## src/rtl/mlp_input_framer.sv

```systemverilog
// -----------------------------------------------------------------------------
// mlp_input_framer
//
// Collects a serial stream of signed integer samples (valid/ready, one sample
// per beat), converts each sample to saturated signed Q11.20, and assembles
// exactly INPUTS samples into a parallel frame for a combinational MLP. A
// complete frame is frozen on frame_out for SETTLE_CYCLES cycles, then offered
// with frame_valid until the consumer asserts frame_ready. Frames that end
// early (err_short) or run long (err_long) are dropped with a one-cycle pulse.
//
// Ports:
//   clk          rising-edge clock
//   rst          synchronous, active-high reset
//   s_valid      input sample valid
//   s_ready      framer can accept a sample (FILL or DRAIN, not in reset)
//   s_data       signed integer sample, IN_WIDTH bits
//   s_last       final sample of the frame
//   frame_out    INPUTS x 32-bit signed Q(31-FRAC_BITS).FRAC_BITS frame
//   frame_valid  frame complete, settled and stable
//   frame_ready  consumer takes the frame (only looked at while frame_valid)
//   err_short    one-cycle pulse: s_last before INPUTS samples
//   err_long     one-cycle pulse: overlong frame drained up to its s_last
//   frame_count  frames delivered, wraps modulo 2^16
// -----------------------------------------------------------------------------
module mlp_input_framer #(
  parameter int INPUTS        = 9,
  parameter int IN_WIDTH      = 16,
  parameter int FRAC_BITS     = 20,
  parameter int SETTLE_CYCLES = 2
) (
  input  logic                       clk,
  input  logic                       rst,
  input  logic                       s_valid,
  output logic                       s_ready,
  input  logic signed [IN_WIDTH-1:0] s_data,
  input  logic                       s_last,
  output logic signed [31:0]         frame_out [0:INPUTS-1],
  output logic                       frame_valid,
  input  logic                       frame_ready,
  output logic                       err_short,
  output logic                       err_long,
  output logic [15:0]                frame_count
);

  localparam int IDX_W  = (INPUTS > 1) ? $clog2(INPUTS) : 1;
  localparam int CNT_W  = (SETTLE_CYCLES > 1) ? $clog2(SETTLE_CYCLES) : 1;
  // Wide enough for the shifted sample and for at least one bit above the
  // 32-bit result, so the overflow test below always has something to inspect.
  localparam int WIDE_W = (IN_WIDTH + FRAC_BITS > 32) ? IN_WIDTH + FRAC_BITS : 33;

  localparam logic [IDX_W-1:0] LAST_IDX = IDX_W'(INPUTS - 1);
  // The SETTLE state is entered with SETTLE_CYCLES-1 and left when it reads 0,
  // so it occupies exactly SETTLE_CYCLES cycles.
  localparam logic [CNT_W-1:0] CNT_LOAD =
    CNT_W'((SETTLE_CYCLES > 0) ? SETTLE_CYCLES - 1 : 0);

  typedef enum logic [1:0] {
    FILL,
    DRAIN,
    SETTLE,
    VALID
  } state_e;

  state_e             state_q, state_d;
  logic [IDX_W-1:0]   idx_q, idx_d;
  logic [CNT_W-1:0]   cnt_q, cnt_d;
  logic               err_short_q, err_short_d;
  logic               err_long_q, err_long_d;
  logic [15:0]        count_q, count_d;
  logic signed [31:0] frame_q [0:INPUTS-1];

  logic               beat;
  logic               wr_en;
  logic signed [WIDE_W-1:0] wide;
  logic signed [31:0] sample_fx;

  // Reset forces s_ready low in the very cycle it is asserted.
  assign s_ready = !rst && ((state_q == FILL) || (state_q == DRAIN));
  assign beat    = s_valid && s_ready;

  // Sign-extend, scale, then clamp to the 32-bit signed range. The value fits
  // when every bit from 31 upward equals the sign bit.
  always_comb begin
    wide = WIDE_W'(s_data) <<< FRAC_BITS;
    if ((wide[WIDE_W-1:31] == '0) || (wide[WIDE_W-1:31] == '1)) begin
      sample_fx = wide[31:0];
    end else if (wide[WIDE_W-1]) begin
      sample_fx = 32'sh8000_0000;
    end else begin
      sample_fx = 32'sh7FFF_FFFF;
    end
  end

  // NOTE: every signal written here gets a default first, so no path through
  // the case leaves it unassigned and no latch is inferred.
  always_comb begin
    state_d     = state_q;
    idx_d       = idx_q;
    cnt_d       = cnt_q;
    err_short_d = 1'b0;
    err_long_d  = 1'b0;
    count_d     = count_q;
    wr_en       = 1'b0;

    case (state_q)
      FILL: begin
        if (beat) begin
          wr_en = 1'b1;
          if (idx_q == LAST_IDX) begin
            idx_d = '0;
            if (!s_last) begin
              state_d = DRAIN;
            end else if (SETTLE_CYCLES == 0) begin
              state_d = VALID;
            end else begin
              state_d = SETTLE;
              cnt_d   = CNT_LOAD;
            end
          end else if (s_last) begin
            // Early s_last: drop the partial frame and start over.
            err_short_d = 1'b1;
            idx_d       = '0;
          end else begin
            idx_d = idx_q + IDX_W'(1);
          end
        end
      end

      DRAIN: begin
        if (beat && s_last) begin
          err_long_d = 1'b1;
          state_d    = FILL;
        end
      end

      SETTLE: begin
        if (cnt_q == '0) begin
          state_d = VALID;
        end else begin
          cnt_d = cnt_q - CNT_W'(1);
        end
      end

      VALID: begin
        if (frame_ready) begin
          count_d = count_q + 16'd1;
          state_d = FILL;
        end
      end

      default: begin
        state_d = FILL;
        idx_d   = '0;
      end
    endcase
  end

  // NOTE: state is updated with non-blocking assignments only, so every
  // register samples the values from before this edge regardless of order.
  always_ff @(posedge clk) begin
    if (rst) begin
      state_q     <= FILL;
      idx_q       <= '0;
      cnt_q       <= '0;
      err_short_q <= 1'b0;
      err_long_q  <= 1'b0;
      count_q     <= '0;
      // NOTE: the frame store is cleared on reset because the consumer sees
      // it directly and a reset must leave frame_out at all zeros.
      for (int i = 0; i < INPUTS; i++) begin
        frame_q[i] <= '0;
      end
    end else begin
      state_q     <= state_d;
      idx_q       <= idx_d;
      cnt_q       <= cnt_d;
      err_short_q <= err_short_d;
      err_long_q  <= err_long_d;
      count_q     <= count_d;
      if (wr_en) begin
        frame_q[idx_q] <= sample_fx;
      end
    end
  end

  assign frame_out   = frame_q;
  assign frame_valid = (state_q == VALID);
  assign err_short   = err_short_q;
  assign err_long    = err_long_q;
  assign frame_count = count_q;

endmodule

```

## config.mk

```make
export PLATFORM = ihp-sg13g2
export DESIGN_NAME = mlp_input_framer
export DESIGN_NICKNAME = d
export VERILOG_FILES = /design/src/rtl/mlp_input_framer.sv
export SDC_FILE = /design/constraint.sdc
export NUM_CORES = 1
export LEC_CHECK = 0
export BUFFER_PORTS_ARGS = -buffer_cell sg13g2_buf_4
export CAP_MARGIN = 20
export CORE_MARGIN = 22
export CORE_UTILIZATION = 51
export DETAILED_ROUTE_END_ITERATION = 10
export GPL_TIMING_DRIVEN = 0
export PLACE_DENSITY = 0.84
export SYNTH_ARGS = -nofsm -noshare
export SYNTH_HDL_FRONTEND = slang
export SYNTH_SLANG_ARGS = --single-unit
```

## constraint.sdc

```tcl
create_clock -name clk -period 2.3 [get_ports clk]
set_input_delay 0.115 -clock clk [delete_from_list [all_inputs] [get_ports clk]]
set_output_delay 0.115 -clock clk [all_outputs]
set_load 0.05 [all_outputs]
```

## ihp-sg13g2_excerpts/config.mk

```make
# Excerpt of ihp-sg13g2/config.mk
# The design's config.mk overrides what is set with ?=.
export DONT_USE_CELLS += \
sg13g2_lgcp_1 \
sg13g2_sighold \
sg13g2_slgcp_1 \
sg13g2_dfrbp_2
export IO_PLACER_V ?= Metal2
export IO_PLACER_H ?= Metal3
export MIN_ROUTING_LAYER    ?= Metal2
export MAX_ROUTING_LAYER    ?= Metal5
```

## ihp-sg13g2_excerpts/tech.lef

```lef
# Excerpt of ihp-sg13g2/lef/sg13g2_tech.lef
LAYER Metal1
  TYPE ROUTING ;
  DIRECTION HORIZONTAL ;
  PITCH 0.42 ;
  WIDTH 0.16 ;
END Metal1
LAYER Metal2
  TYPE ROUTING ;
  DIRECTION VERTICAL ;
  PITCH 0.48 ;
  WIDTH 0.20 ;
END Metal2
LAYER Metal3
  TYPE ROUTING ;
  DIRECTION HORIZONTAL ;
  PITCH 0.42 ;
  WIDTH 0.20 ;
END Metal3
LAYER Metal4
  TYPE ROUTING ;
  DIRECTION VERTICAL ;
  PITCH 0.48 ;
  WIDTH 0.20 ;
END Metal4
LAYER Metal5
  TYPE ROUTING ;
  DIRECTION HORIZONTAL ;
  PITCH 0.42 ;
  WIDTH 0.20 ;
END Metal5
# Excerpt of ihp-sg13g2/lef/sg13g2_stdcell.lef
SITE CoreSite
  CLASS CORE ;
  SIZE 0.48 BY 3.78 ;
END CoreSite
```

## ihp-sg13g2_excerpts/setRC.tcl

```tcl
# Excerpt of ihp-sg13g2/setRC.tcl
# kohm/um and pF/um, for estimates until the routed wires are extracted.
set_layer_rc -layer Metal2 -resistance 2.53519E-03 -capacitance 1.69121E-04
set_layer_rc -layer Metal3 -resistance 1.54329E-03 -capacitance 1.82832E-04
set_layer_rc -layer Metal4 -resistance 6.31424E-04 -capacitance 1.66454E-04
set_layer_rc -layer Metal5 -resistance 6.84051E-04 -capacitance 8.57431E-05
set_wire_rc -signal -resistance 2.07259E-03 -capacitance 1.73072E-04
set_wire_rc -clock -resistance 2.48603E-03 -capacitance 1.44812E-04
```

## ihp-sg13g2_excerpts/cells.lib

```liberty
/* Excerpt of the cell library that the flow read, with its values unchanged. Cells: for some kinds
   of gate, the type with the most instances after synthesis of the first run. It also covers part
   of the worst setup path after layout of the first run. Delay tables are given for some arcs of
   that path. Other cells, attributes and tables are omitted. */
/* ihp-sg13g2/lib/sg13g2_stdcell_typ_1p20V_25C.lib */
library (sg13g2_stdcell_typ_1p20V_25C) {
  delay_model : table_lookup;
  capacitive_load_unit (1,pf);
  leakage_power_unit : "1pW";
  time_unit : "1ns";
  voltage_unit : "1V";
  nom_temperature : 25;
  nom_voltage : 1.2;
  operating_conditions (sg13g2_stdcell_typ_1p20V_25C) {
    process : 1;
    temperature : 25;
    voltage : 1.2;
  }
  lu_table_template (TIMING_DELAY_7x7ds1) {
    variable_1 : input_net_transition;
    variable_2 : total_output_net_capacitance;
  }
  cell (sg13g2_a21oi_1) {
    area : 9.072;
    cell_leakage_power : 114.477;
    pin (Y) {
      direction : "output";
      function : "!((A1*A2)+B1)";
      max_capacitance : 0.3;
    }
    pin (A1) {
      direction : "input";
      capacitance : 0.00301392;
      rise_capacitance : 0.00298592;
      fall_capacitance : 0.00304192;
    }
    pin (A2) {
      direction : "input";
      capacitance : 0.00304949;
      rise_capacitance : 0.00309582;
      fall_capacitance : 0.00300316;
    }
    pin (B1) {
      direction : "input";
      capacitance : 0.00287829;
      rise_capacitance : 0.0029488;
      fall_capacitance : 0.00280779;
    }
  }
  cell (sg13g2_buf_1) {
    area : 7.2576;
    cell_leakage_power : 110.317;
    pin (X) {
      direction : "output";
      function : "A";
      max_capacitance : 0.3;
    }
    pin (A) {
      direction : "input";
      capacitance : 0.00226339;
      rise_capacitance : 0.00229273;
      fall_capacitance : 0.00223405;
    }
  }
  cell (sg13g2_buf_4) {
    area : 14.5152;
    pin (X) {
      direction : "output";
      function : "A";
      max_capacitance : 1.2;
      timing () {
        related_pin : "A";
        timing_sense : positive_unate;
        timing_type : combinational;
        cell_fall (TIMING_DELAY_7x7ds1) {
          index_1 ("0.0186, 0.0966, 0.174, 0.3294, 0.6408, 1.263, 2.5074");
          index_2 ("0.001, 0.0936, 0.156, 0.2592, 0.432, 0.72, 1.2");
          values ( \
            "0.0624446, 0.126646, 0.162059, 0.219971, 0.3164, 0.47678, 0.744084", \
            "0.0998451, 0.165055, 0.200625, 0.258456, 0.354944, 0.515315, 0.782426", \
            "0.124525, 0.191821, 0.227359, 0.285247, 0.381483, 0.541902, 0.809068", \
            "0.159644, 0.231784, 0.267445, 0.325087, 0.421314, 0.581694, 0.848629", \
            "0.206049, 0.287523, 0.324136, 0.381138, 0.476863, 0.636349, 0.903047", \
            "0.260422, 0.356317, 0.393672, 0.451581, 0.546171, 0.704788, 0.970741", \
            "0.316414, 0.433542, 0.476436, 0.536923, 0.632485, 0.792146, 1.05667" \
          );
        }
      }
    }
    pin (A) {
      direction : "input";
      capacitance : 0.00370215;
      rise_capacitance : 0.0038592;
      fall_capacitance : 0.00354511;
    }
  }
  cell (sg13g2_dfrbpq_1) {
    area : 48.9888;
    cell_leakage_power : 510.516;
    pin (Q) {
      direction : "output";
      function : "IQ";
      max_capacitance : 0.3;
      timing () {
        related_pin : "CLK";
        timing_sense : non_unate;
        timing_type : rising_edge;
        cell_fall (TIMING_DELAY_7x7ds1) {
          index_1 ("0.0186, 0.0966, 0.174, 0.3294, 0.6408, 1.263, 2.5074");
          index_2 ("0.001, 0.0234, 0.039, 0.0648, 0.108, 0.18, 0.3");
          values ( \
            "0.154285, 0.209118, 0.243731, 0.300859, 0.396453, 0.555453, 0.820278", \
            "0.191894, 0.246853, 0.281603, 0.338701, 0.434144, 0.593605, 0.857955", \
            "0.217177, 0.272107, 0.306819, 0.363899, 0.459339, 0.618299, 0.883161", \
            "0.253708, 0.308658, 0.343414, 0.400468, 0.495945, 0.654813, 0.919667", \
            "0.304544, 0.359502, 0.394272, 0.451322, 0.546755, 0.705678, 0.97054", \
            "0.373717, 0.428682, 0.463415, 0.520528, 0.615938, 0.774976, 1.03977", \
            "0.460282, 0.51517, 0.549932, 0.607023, 0.702482, 0.861511, 1.12629" \
          );
        }
      }
    }
    pin (CLK) {
      direction : "input";
      capacitance : 0.00276968;
      rise_capacitance : 0.00296935;
      fall_capacitance : 0.00253673;
    }
    pin (D) {
      direction : "input";
      capacitance : 0.00141962;
      rise_capacitance : 0.00140953;
      fall_capacitance : 0.00142972;
    }
    pin (RESET_B) {
      direction : "input";
      capacitance : 0.00508666;
      rise_capacitance : 0.00509659;
      fall_capacitance : 0.00507838;
    }
    ff (IQ,IQN) {
      clear : "RESET_B'";
      clocked_on : "CLK";
      next_state : "D";
    }
  }
  cell (sg13g2_nand3b_1) {
    area : 12.7008;
    cell_leakage_power : 134.524;
    pin (Y) {
      direction : "output";
      function : "!(!A_N*B*C)";
      max_capacitance : 0.3;
    }
    pin (A_N) {
      direction : "input";
      capacitance : 0.00222256;
      rise_capacitance : 0.00225252;
      fall_capacitance : 0.00219259;
    }
    pin (B) {
      direction : "input";
      capacitance : 0.00297309;
      rise_capacitance : 0.00307879;
      fall_capacitance : 0.00286738;
    }
    pin (C) {
      direction : "input";
      capacitance : 0.00298984;
      rise_capacitance : 0.00311115;
      fall_capacitance : 0.00286853;
    }
  }
  cell (sg13g2_nand4_1) {
    area : 10.8864;
    pin (Y) {
      direction : "output";
      function : "!(A*B*C*D)";
      max_capacitance : 0.3;
      timing () {
        related_pin : "C";
        timing_sense : negative_unate;
        timing_type : combinational;
        cell_fall (TIMING_DELAY_7x7ds1) {
          index_1 ("0.0186, 0.0966, 0.174, 0.3294, 0.6408, 1.263, 2.5074");
          index_2 ("0.001, 0.0234, 0.039, 0.0648, 0.108, 0.18, 0.3");
          values ( \
            "0.0791897, 0.257114, 0.379621, 0.581898, 0.920276, 1.48483, 2.42468", \
            "0.10484, 0.287102, 0.410026, 0.612881, 0.951772, 1.51633, 2.45636", \
            "0.122763, 0.31317, 0.436788, 0.639716, 0.978718, 1.5433, 2.48382", \
            "0.149237, 0.359991, 0.487556, 0.692292, 1.03187, 1.59691, 2.53813", \
            "0.184844, 0.43981, 0.57861, 0.793643, 1.13878, 1.70466, 2.64554", \
            "0.231357, 0.56474, 0.728882, 0.968928, 1.3381, 1.91894, 2.86522", \
            "0.305536, 0.750595, 0.96008, 1.24848, 1.67121, 2.30329, 3.28792" \
          );
        }
      }
    }
    pin (A) {
      direction : "input";
      capacitance : 0.00287103;
      rise_capacitance : 0.00290247;
      fall_capacitance : 0.00283958;
    }
    pin (B) {
      direction : "input";
      capacitance : 0.00301034;
      rise_capacitance : 0.00310698;
      fall_capacitance : 0.00291369;
    }
    pin (C) {
      direction : "input";
      capacitance : 0.00302907;
      rise_capacitance : 0.00313842;
      fall_capacitance : 0.00291972;
    }
    pin (D) {
      direction : "input";
      capacitance : 0.00299934;
      rise_capacitance : 0.00312127;
      fall_capacitance : 0.00287742;
    }
  }
  cell (sg13g2_o21ai_1) {
    area : 9.072;
    cell_leakage_power : 126.64;
    pin (Y) {
      direction : "output";
      function : "!((A1+A2)*B1)";
      max_capacitance : 0.3;
    }
    pin (A1) {
      direction : "input";
      capacitance : 0.00337155;
      rise_capacitance : 0.00346418;
      fall_capacitance : 0.00327892;
    }
    pin (A2) {
      direction : "input";
      capacitance : 0.0033406;
      rise_capacitance : 0.00352754;
      fall_capacitance : 0.00315366;
    }
    pin (B1) {
      direction : "input";
      capacitance : 0.00320963;
      rise_capacitance : 0.00329962;
      fall_capacitance : 0.00311964;
    }
  }
}
```

Word level (Yosys, flattened, before mapping). Cells that the tools add are included.

Register bits: 313. Input bits: 21.

Order comparisons: 2. Bitwise gates (word level): 4. Mux-type cells: 23. $add $sub $neg: 3. Reductions and logical operators: 16. Eq/ne operators: 11.

Operators by type and width (count): $bwmux 288 (1); $demux 32 s4 (1); $mux 32 (3); $add 16x1->16 const B (1); $mux 2 (6); $mux 1 (8); $mux 4 (2); $pmux 2 s4 (1); $ne 2x1->1 const B (3); $ne 2x2->1 const B (3); $eq 5x5->1 const B (1); $ge 5x5->1 const B (1); $logic_not 5->1 (1); $lt 5x1->1 const B (1); $not 4->5 (1); $reduce_and 5->1 (1); $add 4x1->4 const B (1); $eq 2x2->1 const B (2); $eq 4x4->1 const B (1); $logic_and 1x1->1 (4); $reduce_and 2->1 (2); $reduce_and 4->1 (1); $reduce_or 4->1 (1); $not 1->1 (3); other kinds (8) (9).

Depth between registers and ports, before layout. Gate-level depths: netlist of the first run.

Depth in word-level cells: 7. Mapped depth: 9.

Least setup slack after synthesis of the first run. OpenSTA, ideal clock, no wires.

Path type: reg-to-reg. From: reg count_q[4], in the netlist frame_count[4]. To: reg count_q[15], in the netlist frame_count[15]. Path slack: 1.015 ns. Arrival: 1.167 ns. Path buffers: 1. Required time: 2.182 ns. Stages on the path, launching flop included: 6. Period minus slack after synthesis: 1.285 ns. Library setup time: 0.118 ns. Cells stage by stage: dfrbpq_1 -> buf_2 -> nand4_1 -> nor4_1 -> nand3_1 -> mux2_1.

Cells in the longest elaborated chain, start to end: 1.

Ends and longest elaborated chain: start, declared (RTL line 69) `logic [15:0] count_q, count_d;`; start signal, assigned (RTL line 179) `count_q <= count_d;`; $add 16x1->16 (RTL line 146) `count_d = count_q + 16'd1;`.

No other way between the ends. A chain may end at the register's enable or synchronous reset.

Worst setup path after layout of the first run.
From: reg state_q[0]. To: reg frame_q, in the netlist frame_out[220].

Cells in the longest elaborated chain, start to end: 6.

Ends and longest elaborated chain: start, declared (RTL line 64) `state_e state_q, state_d;`; start signal, assigned (RTL line 174) `state_q <= state_d;`; $eq 2x1->1 / $logic_not 2->1 (equally long branches) (RTL line 78, 105); $logic_or 1x1->1 (RTL line 78) `assign s_ready = !rst && ((state_q == FILL) || (state_q == DRAIN));`; $logic_and 1x1->1 (RTL line 78); $logic_and 1x1->1 (RTL line 79) `assign beat = s_valid && s_ready;`; $mux 1 (RTL line 107) `if (beat) begin`; $mux 1 * (RTL line 105) `case (state_q)`; end signal, assigned by index (RTL line 181) `frame_q[idx_q] <= sample_fx;`; end, declared (RTL line 70) `logic signed [31:0] frame_q [0:INPUTS-1];`.

Every way passes the cells marked *; elsewhere a longest branch is shown, timed or not.

Cells and area after synthesis of the first run, for the excerpt's cell types.
Cells by type: buf_1 (count 212, area 1538.6 um^2); dfrbpq_1 (count 142, area 6956.4 um^2); o21ai_1 (count 119, area 1079.6 um^2); nand3b_1 (count 79, area 1003.4 um^2); a21oi_1 (count 42, area 381.0 um^2); nand4_1 (count 30, area 326.6 um^2); buf_4 (count 1, area 14.5 um^2); types not in the excerpt (29) (count 219, area 2111.9 um^2); total (count 844, area 13412.0 um^2).

Cell delays on the worst setup path of the routed design of the first run. Extracted parasitics: loads include the wires, and delays are computed at the effective capacitance, not at the whole load.

Path type: reg-to-reg. Launch clock arrival: 0.3664 ns.

Arc by arc: dfrbpq_1 (timing arc CLK -> Q, transitions rise -> fall, input wire delay 0.0000 ns, input transition 0.0252 ns, load capacitance 0.0114 pF, arc delay 0.1830 ns); buf_4 (timing arc A -> X, transitions fall -> fall, input wire delay 0.0001 ns, input transition 0.0435 ns, load capacitance 0.0108 pF, arc delay 0.0812 ns); buf_1 (timing arc A -> X, transitions fall -> fall, input wire delay 0.0000 ns, input transition 0.0240 ns, load capacitance 0.0383 pF, arc delay 0.1432 ns); nand2b_1 (timing arc A_N -> Y, transitions fall -> fall, input wire delay 0.0005 ns, input transition 0.1234 ns, load capacitance 0.0122 pF, arc delay 0.1500 ns); nor4_2 (timing arc D -> Y, transitions fall -> rise, input wire delay 0.0001 ns, input transition 0.0829 ns, load capacitance 0.0556 pF, arc delay 0.4119 ns); buf_8 (timing arc A -> X, transitions rise -> rise, input wire delay 0.0020 ns, input transition 0.5053 ns, load capacitance 0.0220 pF, arc delay 0.1912 ns); buf_1 (timing arc A -> X, transitions rise -> rise, input wire delay 0.0001 ns, input transition 0.0453 ns, load capacitance 0.0486 pF, arc delay 0.1969 ns); nand4_1 (timing arc C -> Y, transitions rise -> fall, input wire delay 0.0004 ns, input transition 0.2028 ns, load capacitance 0.0135 pF, arc delay 0.2361 ns); a21oi_1 (timing arc A2 -> Y, transitions fall -> rise, input wire delay 0.0003 ns, input transition 0.1875 ns, load capacitance 0.0029 pF, arc delay 0.1150 ns).

Arrival: 2.0783 ns. Required time: 2.5389 ns. Path slack: 0.4605 ns.

==> results.json, run 1 <==
{
  "crit_required_ns": 2.54,
  "diodes": 0,
  "maxCapViolations": 0,
  "final_common_cell": "buf_4",
  "start_kind": "flop",
  "netlist_instances": 844,
  "place_ws_ns": 0.516,
  "fin_nets": 1463,
  "tns_ns": 0,
  "power_per_cell_area_nw_per_um2": 316,
  "wl_um": 41600,
  "io_pins": 329,
  "worstPathArrival_ns": 2.08,
  "numPortBuffers": 325,
  "hold_viol_final": 0,
  "firstDrtPassIters": 5,
  "clk_path_buf_depth": 3,
  "clkLatencyLatePin_ns": 0.37,
  "ys_dominant_reg_cell": "dfrbpq_1",
  "worstMarginPinSlew_ns": 0.505,
  "synth_seq_cells": 142,
  "die_w_um": 206,
  "syn-cell-area_um2": 13400,
  "setup-violations-final": 0,
  "grt-ovfl-total": 0,
  "irDropWorstVdd_mv": 7.31,
  "hold_depth": 3,
  "grt_max_degree": 17,
  "vias_per_cell": 5.33,
  "dr.max_layer_used": "Metal5",
  "drive_gt1_share_pct": 28.2,
  "core_um2": 25700,
  "fin_ws_ns": 0.461,
  "avgSynthCellArea_um2": 15.9,
  "cp_max_fo": 8,
  "area_delta_synth_final_pct": 59.1,
  "grtUsageTotal_pct": 12.7,
  "clock.fmax_ghz": 0.544,
  "path_class": "flop to flop",
  "path_clk_slew_ns": 0.03,
  "n_tap_cell": 0,
  "status": "finished, violations left",
  "antenna_found_initial": 0,
  "numCtsBuffers": 49,
  "cts_setup_buffers": 0,
  "slew_violations": 0,
  "drv_fanout": 1,
  "drc": 0,
  "synth_cell_types": 36,
  "ctsResizeCount": 0,
  "drtIter0Drc": 586,
  "cts_sinks": 142,
  "slew_headroom_pct": 79.8,
  "fin_area_um2": 21300,
  "cp-end-kind": "flop",
  "grt_pass1_wl_um": 60100,
  "vias": 7754,
  "rsz0062_at_grt": "no",
  "final_cell_mix": "326 x buf_4, 291 x buf_1, 142 x dfrbpq_1, 142 x tiehi, 119 x o21ai_1",
  "start_util_pct": 52.2,
  "placed_area_um2": 19700,
  "min_period_ns": 1.84,
  "grt_pass1_vias": 7589,
  "wl_metal2_um": 22200,
  "dieArea_um2": 42500,
  "power_leakage_nw": 486,
  "yosysSeqAreaShare_pct": 51.9,
  "gp_congestion": 0.601,
  "metal3_length_um": 17700,
  "die_h_um": 206,
  "r2r_cells": 8,
  "finalCritPeriodShare_pct": 80.0,
  "cts_hold_buf": 2,
  "clock_skew_ns": 0.00723,
  "hold_ws_ns": 0.0223,
  "route.metal4.wl_um": 1580,
  "hp-class": "input port to flop",
  "final_util_pct": 83.1,
  "cts-root-buf": "buf_8",
  "dpl.hpwl_um": 32500,
  "final_antenna_net_count": 0,
  "rows": 42,
  "wl_per_cell_um": 28.6,
  "tritoncts": "built",
  "violations": "max-fanout violations",
  "h-tree-depth": 5,
  "yosys_warnings": 1
}
per-stage QoR:
| stage | instances | total power [W] |
|---|---|---|
| 2_1_floorplan | 985 | 0.00362 |
| 3_3_place_gp | 1310 | 0.00374 |
| 3_5_place_dp | 1389 | 0.00376 |
| 4_1_cts | 1454 | 0.00673 |
| 5_1_grt | 1454 | 0.00689 |
| 6_report | 1454 | 0.00674 |
cells by family (layout without fill, tap and decap cells):
family / after synthesis / count (layout) / synth area share, %
buf+inv: 260 / 729 / 14.6
flops: 142 / 142 / 51.9
xor+xnor: 8 / 8 / 0.866
simple gates: 258 / 258 / 19.8
other cells: 1 / 142 / 0.0541
compound gates: 164 / 164 / 11.2
mux: 11 / 11 / 1.64
cell usage after synthesis, types with 2 or more instances:
library cell / number / area [um2]
buf_1: 212 / 1540
dfrbpq_1: 142 / 6960
o21ai_1: 119 / 1080
nand3b_1: 79 / 1000
nand2_1: 50 / 363
a21oi_1: 42 / 381
nand4_1: 30 / 327
buf_2: 27 / 245
nand3_1: 25 / 227
nor2b_1: 18 / 163
inv_1: 16 / 87.1
nor2_1: 16 / 116
nor4_1: 13 / 142
mux2_1: 10 / 181
and2_1: 8 / 72.6
and4_1: 4 / 58.1
xnor2_1: 4 / 58.1
xor2_1: 4 / 58.1
buf_8: 3 / 70.8
nand2b_1: 3 / 27.2
or3_1: 3 / 38.1
or4_1: 2 / 29.0
final timing paths:
check	slack, ns	endpoint	start
worst min-delay path	0.02	err_long$_SDFF_PP0_	s_valid
worst min register to register	0.30	frame_out[223]$_SDFFE_PP0P_	frame_out[223]$_SDFFE_PP0P_
worst max register to register	0.46	frame_out[220]$_SDFFE_PP0P_	state_q[0]$_SDFFE_PP0P_
worst max-delay path	0.46	frame_out[220]$_SDFFE_PP0P_	state_q[0]$_SDFFE_PP0P_
final cells by class:
type,count,area [um2]
multi-input combinational,441,4490
sequential,142,6960
clock buffer,49,1500
buffer,243,1870
inverter,17,94.3
timing repair buffer,406,5320
tie,142,1030
clock inverter,14,76.2
fill,961,4340
report_power, final:
group | internal [W] | switching, W
registers | 0.00337 | 0.00000794
clock network | 0.00208 | 0.000917
logic | 0.000118 | 0.000245
flip-flops by register name, summed over array words and instances, names as in the netlist:
| register | count |
|---|---|
| cnt_q | 1 |
| err_long | 1 |
| err_short | 1 |
| frame_count | 16 |
| frame_out | 117 |
| idx_q | 4 |
| state_q | 2 |
worst max-delay path: stages (launching register included):
cell,delay [ns]
dfrbpq_1,0.18
buf_4,0.08
buf_1,0.14
nand2b_1,0.15
nor4_2,0.41
buf_8,0.19
buf_1,0.20
nand4_1,0.24
a21oi_1,0.12
per-layer routing:
| metal | vias up | track usage (%) |
|---|---|---|
| Metal1 | 3909 | - |
| Metal2 | 3567 | 33.0 |
| Metal3 | 269 | 19.1 |
| Metal4 | 9 | 0.366 |
| Metal5 | - | 0 |
Power figures use the tool's default switching activity.
==> run 2, diff against run 1 <==
--- a/config.mk
+++ b/config.mk
@@ -8,10 +8,10 @@
 export BUFFER_PORTS_ARGS = -buffer_cell sg13g2_buf_4
 export CAP_MARGIN = 20
 export CORE_MARGIN = 22
-export CORE_UTILIZATION = 51
+export CORE_UTILIZATION = 50
 export DETAILED_ROUTE_END_ITERATION = 10
 export GPL_TIMING_DRIVEN = 0
-export PLACE_DENSITY = 0.84
+export PLACE_DENSITY = 0.82
 export SYNTH_ARGS = -nofsm -noshare
 export SYNTH_HDL_FRONTEND = slang
 export SYNTH_SLANG_ARGS = --single-unit
==> constraint.sdc (replaced) <==
create_clock -name clk -period 1.8 [get_ports clk]
set_input_delay 0.09 -clock clk [delete_from_list [all_inputs] [get_ports clk]]
set_output_delay 0.09 -clock clk [all_outputs]
set_load 0.05 [all_outputs]
==> run 2 against run 1 <==
The run still ends with max-fanout violations unresolved. Critical endpoint is now frame_out[126]$_SDFFE_PP0P_. Routed wire length fell by 1.8%. First-iteration DRC count fell by 19%. Sequential power rose by 28%. Global-route usage fell by 0.43 points. Sequential share of layout area fell by 0.075 points. Flip-flop and latch count did not move. Combinational power rose by 28%. Clock skew rose by 0.0066 ns. Worst hold slack got worse by 0.0049 ns. Fmax rose by 8.5%. Largest power group unchanged. Largest cell class unchanged. Setup slack got worse by 0.36 ns.
==> results.json, run 2 (synthesized netlist as in run 1, its figures left out) <==
{
  "diodes": 0,
  "cp_max_fo": 8,
  "swShare_pct": 17.1,
  "io_pins": 329,
  "globalRoutemetal2Util_pct": 30.9,
  "status": "finished, violations left",
  "start_util_pct": 50.4,
  "place_ws_ns": 0.0834,
  "hold_viol_final": 0,
  "fin_area_um2": 21400,
  "placed_area_um2": 19700,
  "power_per_cell_area_nw_per_um2": 401,
  "final_cell_mix": "326 x buf_4, 295 x buf_1, 142 x dfrbpq_1, 142 x tiehi, 119 x o21ai_1",
  "rows": 43,
  "drtIter0Drc": 477,
  "cp-end-kind": "flop",
  "worstPathArrival_ns": 1.91,
  "final_antenna_net_count": 0,
  "finalCritPeriodShare_pct": 94.2,
  "firstDrtPassIters": 5,
  "largest_register_ffs": 117,
  "hp-class": "input port to flop",
  "area_delta_synth_final_pct": 59.5,
  "drc": 0,
  "cts_sinks": 142,
  "grt_pass1_vias": 7534,
  "seq_power_share_pct": 50.3,
  "dieArea_um2": 43200,
  "gr-max-usage-layer": "Metal2",
  "intPower_w": 0.00712,
  "power_leakage_nw": 524,
  "wl_um": 40800,
  "worstMarginPinSlew_ns": 0.443,
  "crit_required_ns": 2.01,
  "fin_ws_ns": 0.104,
  "gp_congestion": 0.568,
  "tritoncts": "built",
  "fin_nets": 1468,
  "drive_gt1_share_pct": 28.2,
  "die_h_um": 208,
  "slew_headroom_pct": 82.3,
  "n_tap_cell": 0,
  "numPortBuffers": 325,
  "irDropWorstVdd_mv": 5.93,
  "clk_path_buf_depth": 3,
  "clockPowerShare_pct": 44.2,
  "vias_per_cell": 5.22,
  "r2r_setup_slack_ns": 0.10,
  "die_w_um": 208,
  "violations": "max-fanout violations",
  "min_period_ns": 1.70,
  "wl_per_cell_um": 28.0,
  "grt-ovfl-total": 0,
  "grt_pass1_wl_um": 59000,
  "start_kind": "flop",
  "final_common_cell": "buf_4",
  "vias": 7611,
  "maxCapViolations": 0,
  "path_clk_slew_ns": 0.03,
  "grtUsageTotal_pct": 12.3,
  "clkLatencyLatePin_ns": 0.37,
  "grt_max_degree": 17,
  "p_switching_w": 0.00146,
  "power.total_w": 0.00858,
  "clock_skew_ns": 0.0138,
  "dpl.hpwl_um": 32700,
  "hold_ws_ns": 0.0174,
  "h-tree-depth": 5,
  "core_um2": 26600,
  "path_class": "flop to flop",
  "gr-usage-metal3_pct": 19.1,
  "antenna_found_initial": 0,
  "setup-violations-final": 0,
  "drv_fanout": 1,
  "clock.fmax_ghz": 0.590,
  "rsz0062_at_grt": "yes",
  "p_comb_share_pct": 5.4,
  "numCtsBuffers": 49,
  "grt_use_metal4_pct": 0.489,
  "slew_violations": 0,
  "cts-root-buf": "buf_8"
}
run 2: per-stage QoR:
stage	utilization, %	TNS (ns)	std cells
floorplan	-	0	985
global placement	72.0	0	1310
detailed placement	74.2	0	1392
CTS	80.4	0	1458
global route	80.4	-0.0457	1459
finish	80.4	0	1459
run 2: cell type report:
cell class	instances	area, um2
plain buffers	243	1870
clock buffers	49	1500
clock inverters	14	76.2
fillers	1116	5220
inverters	17	94.3
multi-input cells	441	4490
flip-flops and latches	142	6960
tie cells	142	1030
repair buffers	411	5370
run 2: power by group through the flow:
| stage | sequential [W] | combinational, W | clock, W |
|---|---|---|---|
| after global placement | 0.00436 | 0.000419 | 0 |
| final | 0.00432 | 0.000467 | 0.00380 |
| after detailed placement | 0.00435 | 0.000448 | 0 |
| after global routing | 0.00432 | 0.000500 | 0.00396 |
| after floorplan | 0.00439 | 0.000228 | 0 |
| after CTS | 0.00432 | 0.000456 | 0.00381 |
run 2: layer usage:
layer / vias to the layer above / wire length, um
Metal1: 3911 / -
Metal2: 3468 / 20900
Metal3: 230 / 18300
Metal4: 2 / 1600
Metal5: - / 20
run 2: what timing repair did:
action	4_1_cts	5_1_grt
hold buffers	3	0
endpoints found under the hold margin	3	0
setup endpoints to repair	0	38
resized for setup	0	1
setup buffers	0	1
run 2: critical path: stages, from the launching register on:
cell and delay, ns:
dfrbpq_1 0.18, buf_4 0.09, buf_1 0.18, nor2b_2 0.10
buf_2 0.10, buf_1 0.14, nand4_1 0.08, buf_2 0.14
buf_2 0.12, buf_1 0.18, nand3b_1 0.15, o21ai_1 0.09
run 2: worst paths after layout:
path              cells after the start                     endpoint                       start
setup / recovery                     11  frame_out[126]$_SDFFE_PP0P_     state_q[0]$_SDFFE_PP0P_
hold / removal                        3        idx_q[3]$_SDFFE_PP0P_                         rst
setup reg to reg                     11  frame_out[126]$_SDFFE_PP0P_     state_q[0]$_SDFFE_PP0P_
hold reg to reg                       2   frame_out[25]$_SDFFE_PP0P_  frame_out[25]$_SDFFE_PP0P_
==> run 3, diff against run 2 <==
--- a/config.mk
+++ b/config.mk
@@ -12,6 +12,7 @@
 export DETAILED_ROUTE_END_ITERATION = 10
 export GPL_TIMING_DRIVEN = 0
 export PLACE_DENSITY = 0.82
+export REMOVE_ABC_BUFFERS = 1
 export SYNTH_ARGS = -nofsm -noshare
 export SYNTH_HDL_FRONTEND = slang
 export SYNTH_SLANG_ARGS = --single-unit
==> run 3 against run 2 <==
The flow still finishes with violations (max-fanout violations). Power is essentially flat. Setup slack gained 0.016 ns. Utilization shrank 5.7 points. Non-clock buffer count shrank 202. Largest power group unchanged. Fmax grew 0.95%. Cell area shrank 7.1%.
==> results.json, run 3 (synthesized netlist as in run 1, its figures left out) <==
{
  "rows": 43,
  "h-tree-depth": 5,
  "wl_metal2_um": 22800,
  "grt_pass1_wl_um": 56700,
  "area_delta_synth_final_pct": 48.1,
  "drc": 0,
  "final_cell_mix": "330 x buf_4, 142 x dfrbpq_1, 142 x tiehi",
  "clock.fmax_ghz": 0.595,
  "slew_violations": 0,
  "fin_area_um2": 19900,
  "clk_path_buf_depth": 3,
  "clock_skew_ns": 0.0167,
  "setup-violations-final": 0,
  "hold_viol_final": 0,
  "numPortBuffers": 328,
  "tritoncts": "built",
  "cts_sinks": 142,
  "path_buf_inv": 6,
  "final_cells": 1257,
  "io_pins": 329,
  "grt_max_degree": 17,
  "tns_ns": 0,
  "firstDrtPassIters": 4,
  "core_um2": 26600,
  "fin_nets": 1266,
  "cp-end-kind": "flop",
  "vias_per_cell": 5.45,
  "path_cells": "or2_2 > inv_2 > buf_2 > buf_2 > nand4_1 > buf_4 > buf_2 > buf_2 > mux2_1 > nor2b_1",
  "drtIter0Drc": 410,
  "wl_um": 40100,
  "crit_required_ns": 2.04,
  "drive_gt1_share_pct": 31.3,
  "drv_fanout": 1,
  "path_class": "flop to flop",
  "vias": 6853,
  "finalCritPeriodShare_pct": 93.3,
  "gr-usage-metal3_pct": 17.2,
  "slew_headroom_pct": 79.3,
  "clkLatencyLatePin_ns": 0.38,
  "cp_common_cell": "buf_2",
  "seq_area_um2": 6960,
  "dpl.hpwl_um": 31700,
  "wl_per_cell_um": 31.9,
  "final_antenna_net_count": 0,
  "violations": "max-fanout violations",
  "cp.depth": 10,
  "grt_pass1_vias": 6882,
  "place_ws_ns": -0.964,
  "final_common_cell": "buf_4",
  "gp_congestion": 0.561,
  "fin_ws_ns": 0.120,
  "diodes": 0,
  "numCtsBuffers": 49,
  "grt_use_metal4_pct": 0.229,
  "dp_cells": 1184,
  "path_clk_slew_ns": 0.03,
  "die_h_um": 208,
  "globalRoutemetal2Util_pct": 32.9,
  "cpLargestDelayFamily": "buffers and inverters",
  "power_per_cell_area_nw_per_um2": 432,
  "dieArea_um2": 43200,
  "min_period_ns": 1.68,
  "metal3_length_um": 16000,
  "fillers": 1192,
  "route.metal4.wl_um": 1290,
  "grtUsageTotal_pct": 12.1,
  "start_util_pct": 50.4,
  "critPathMaxStageDelay_ns": 0.24,
  "cts-root-buf": "buf_8",
  "maxCapViolations": 0,
  "hold_depth": 5,
  "power_leakage_nw": 602,
  "multiInputGateArea_um2": 4490,
  "slowest_stage": "dfrbpq_1",
  "gr-max-usage-layer": "Metal2",
  "antenna_found_initial": 0,
  "placed_area_um2": 18200,
  "rsz0062_at_grt": "no",
  "worstMarginPinSlew_ns": 0.520,
  "cp_max_fo": 8,
  "start_kind": "flop",
  "worstPathArrival_ns": 1.92,
  "hp-class": "input port to flop",
  "largest_register_ffs": 117,
  "irDropWorstVdd_mv": 6.88,
  "status": "finished, violations left",
  "die_w_um": 208,
  "r2r_cells": 10,
  "grt-ovfl-total": 0,
  "n_tap_cell": 0
}
## run 3: cell count changes in the layout (fill, tap and decap cells not counted), sizes merged
| cell | change |
|---|---|
| buf | -202 |
## run 3: repair_timing
action	4_1_cts	5_1_grt
pin swaps	2	1
endpoints found under the setup margin	43	6
resized for setup	10	1
hold buffers	3	0
setup buffers	5	2
hold endpoints to repair	3	0
gates cloned	0	0
## run 3: through the flow
step           hold slack [ns]  power (W)  util, %
3_3_place_gp             0.285    0.00474     65.1
4_1_cts                 0.0112    0.00858     74.6
5_1_grt                 0.0177    0.00880     74.7
2_1_floorplan            0.143    0.00457        -
3_5_place_dp             0.264    0.00477     68.2
6_report                0.0242    0.00858     74.7
## run 3: layer usage
layer	share of wire, %	up-vias
Metal5	0	-
Metal1	-	3523
Metal2	57	3123
Metal3	40	207
Metal4	3.2	0
## run 3: final timing paths
| check | end | slack, ns | from |
|---|---|---|---|
| setup / recovery | frame_out[83]$_SDFFE_PP0P_ | 0.12 | state_q[1]$_SDFFE_PP0P_ |
| hold / removal | frame_out[23]$_SDFFE_PP0P_ | 0.02 | s_data[3] |
| setup reg to reg | frame_out[83]$_SDFFE_PP0P_ | 0.12 | state_q[1]$_SDFFE_PP0P_ |
| hold reg to reg | frame_out[20]$_SDFFE_PP0P_ | 0.30 | frame_out[20]$_SDFFE_PP0P_ |
## run 3: area by class of cell
cell class	count	share of cell area [%]
clock buffer	49	7.57
clock inverter	14	0.384
inverter	17	0.475
multi-input combinational	441	22.6
sequential	142	35.0
tie	142	5.19
timing repair buffer	452	28.8
## run 3: tightest hold or removal path, stage by stage
cell and delay (ns):
buf_4 0.06, inv_1 0.04, o21ai_1 0.05, nand3_1 0.05, a21oi_1 0.06
## run 3: where the power goes
group | total (W) | internal, W | switching, W
clock network | 0.00383 | 0.00266 | 0.00117
logic | 0.000432 | 0.000140 | 0.000292
registers | 0.00432 | 0.00431 | 0.0000112
total | 0.00858 | 0.00710 | 0.00147
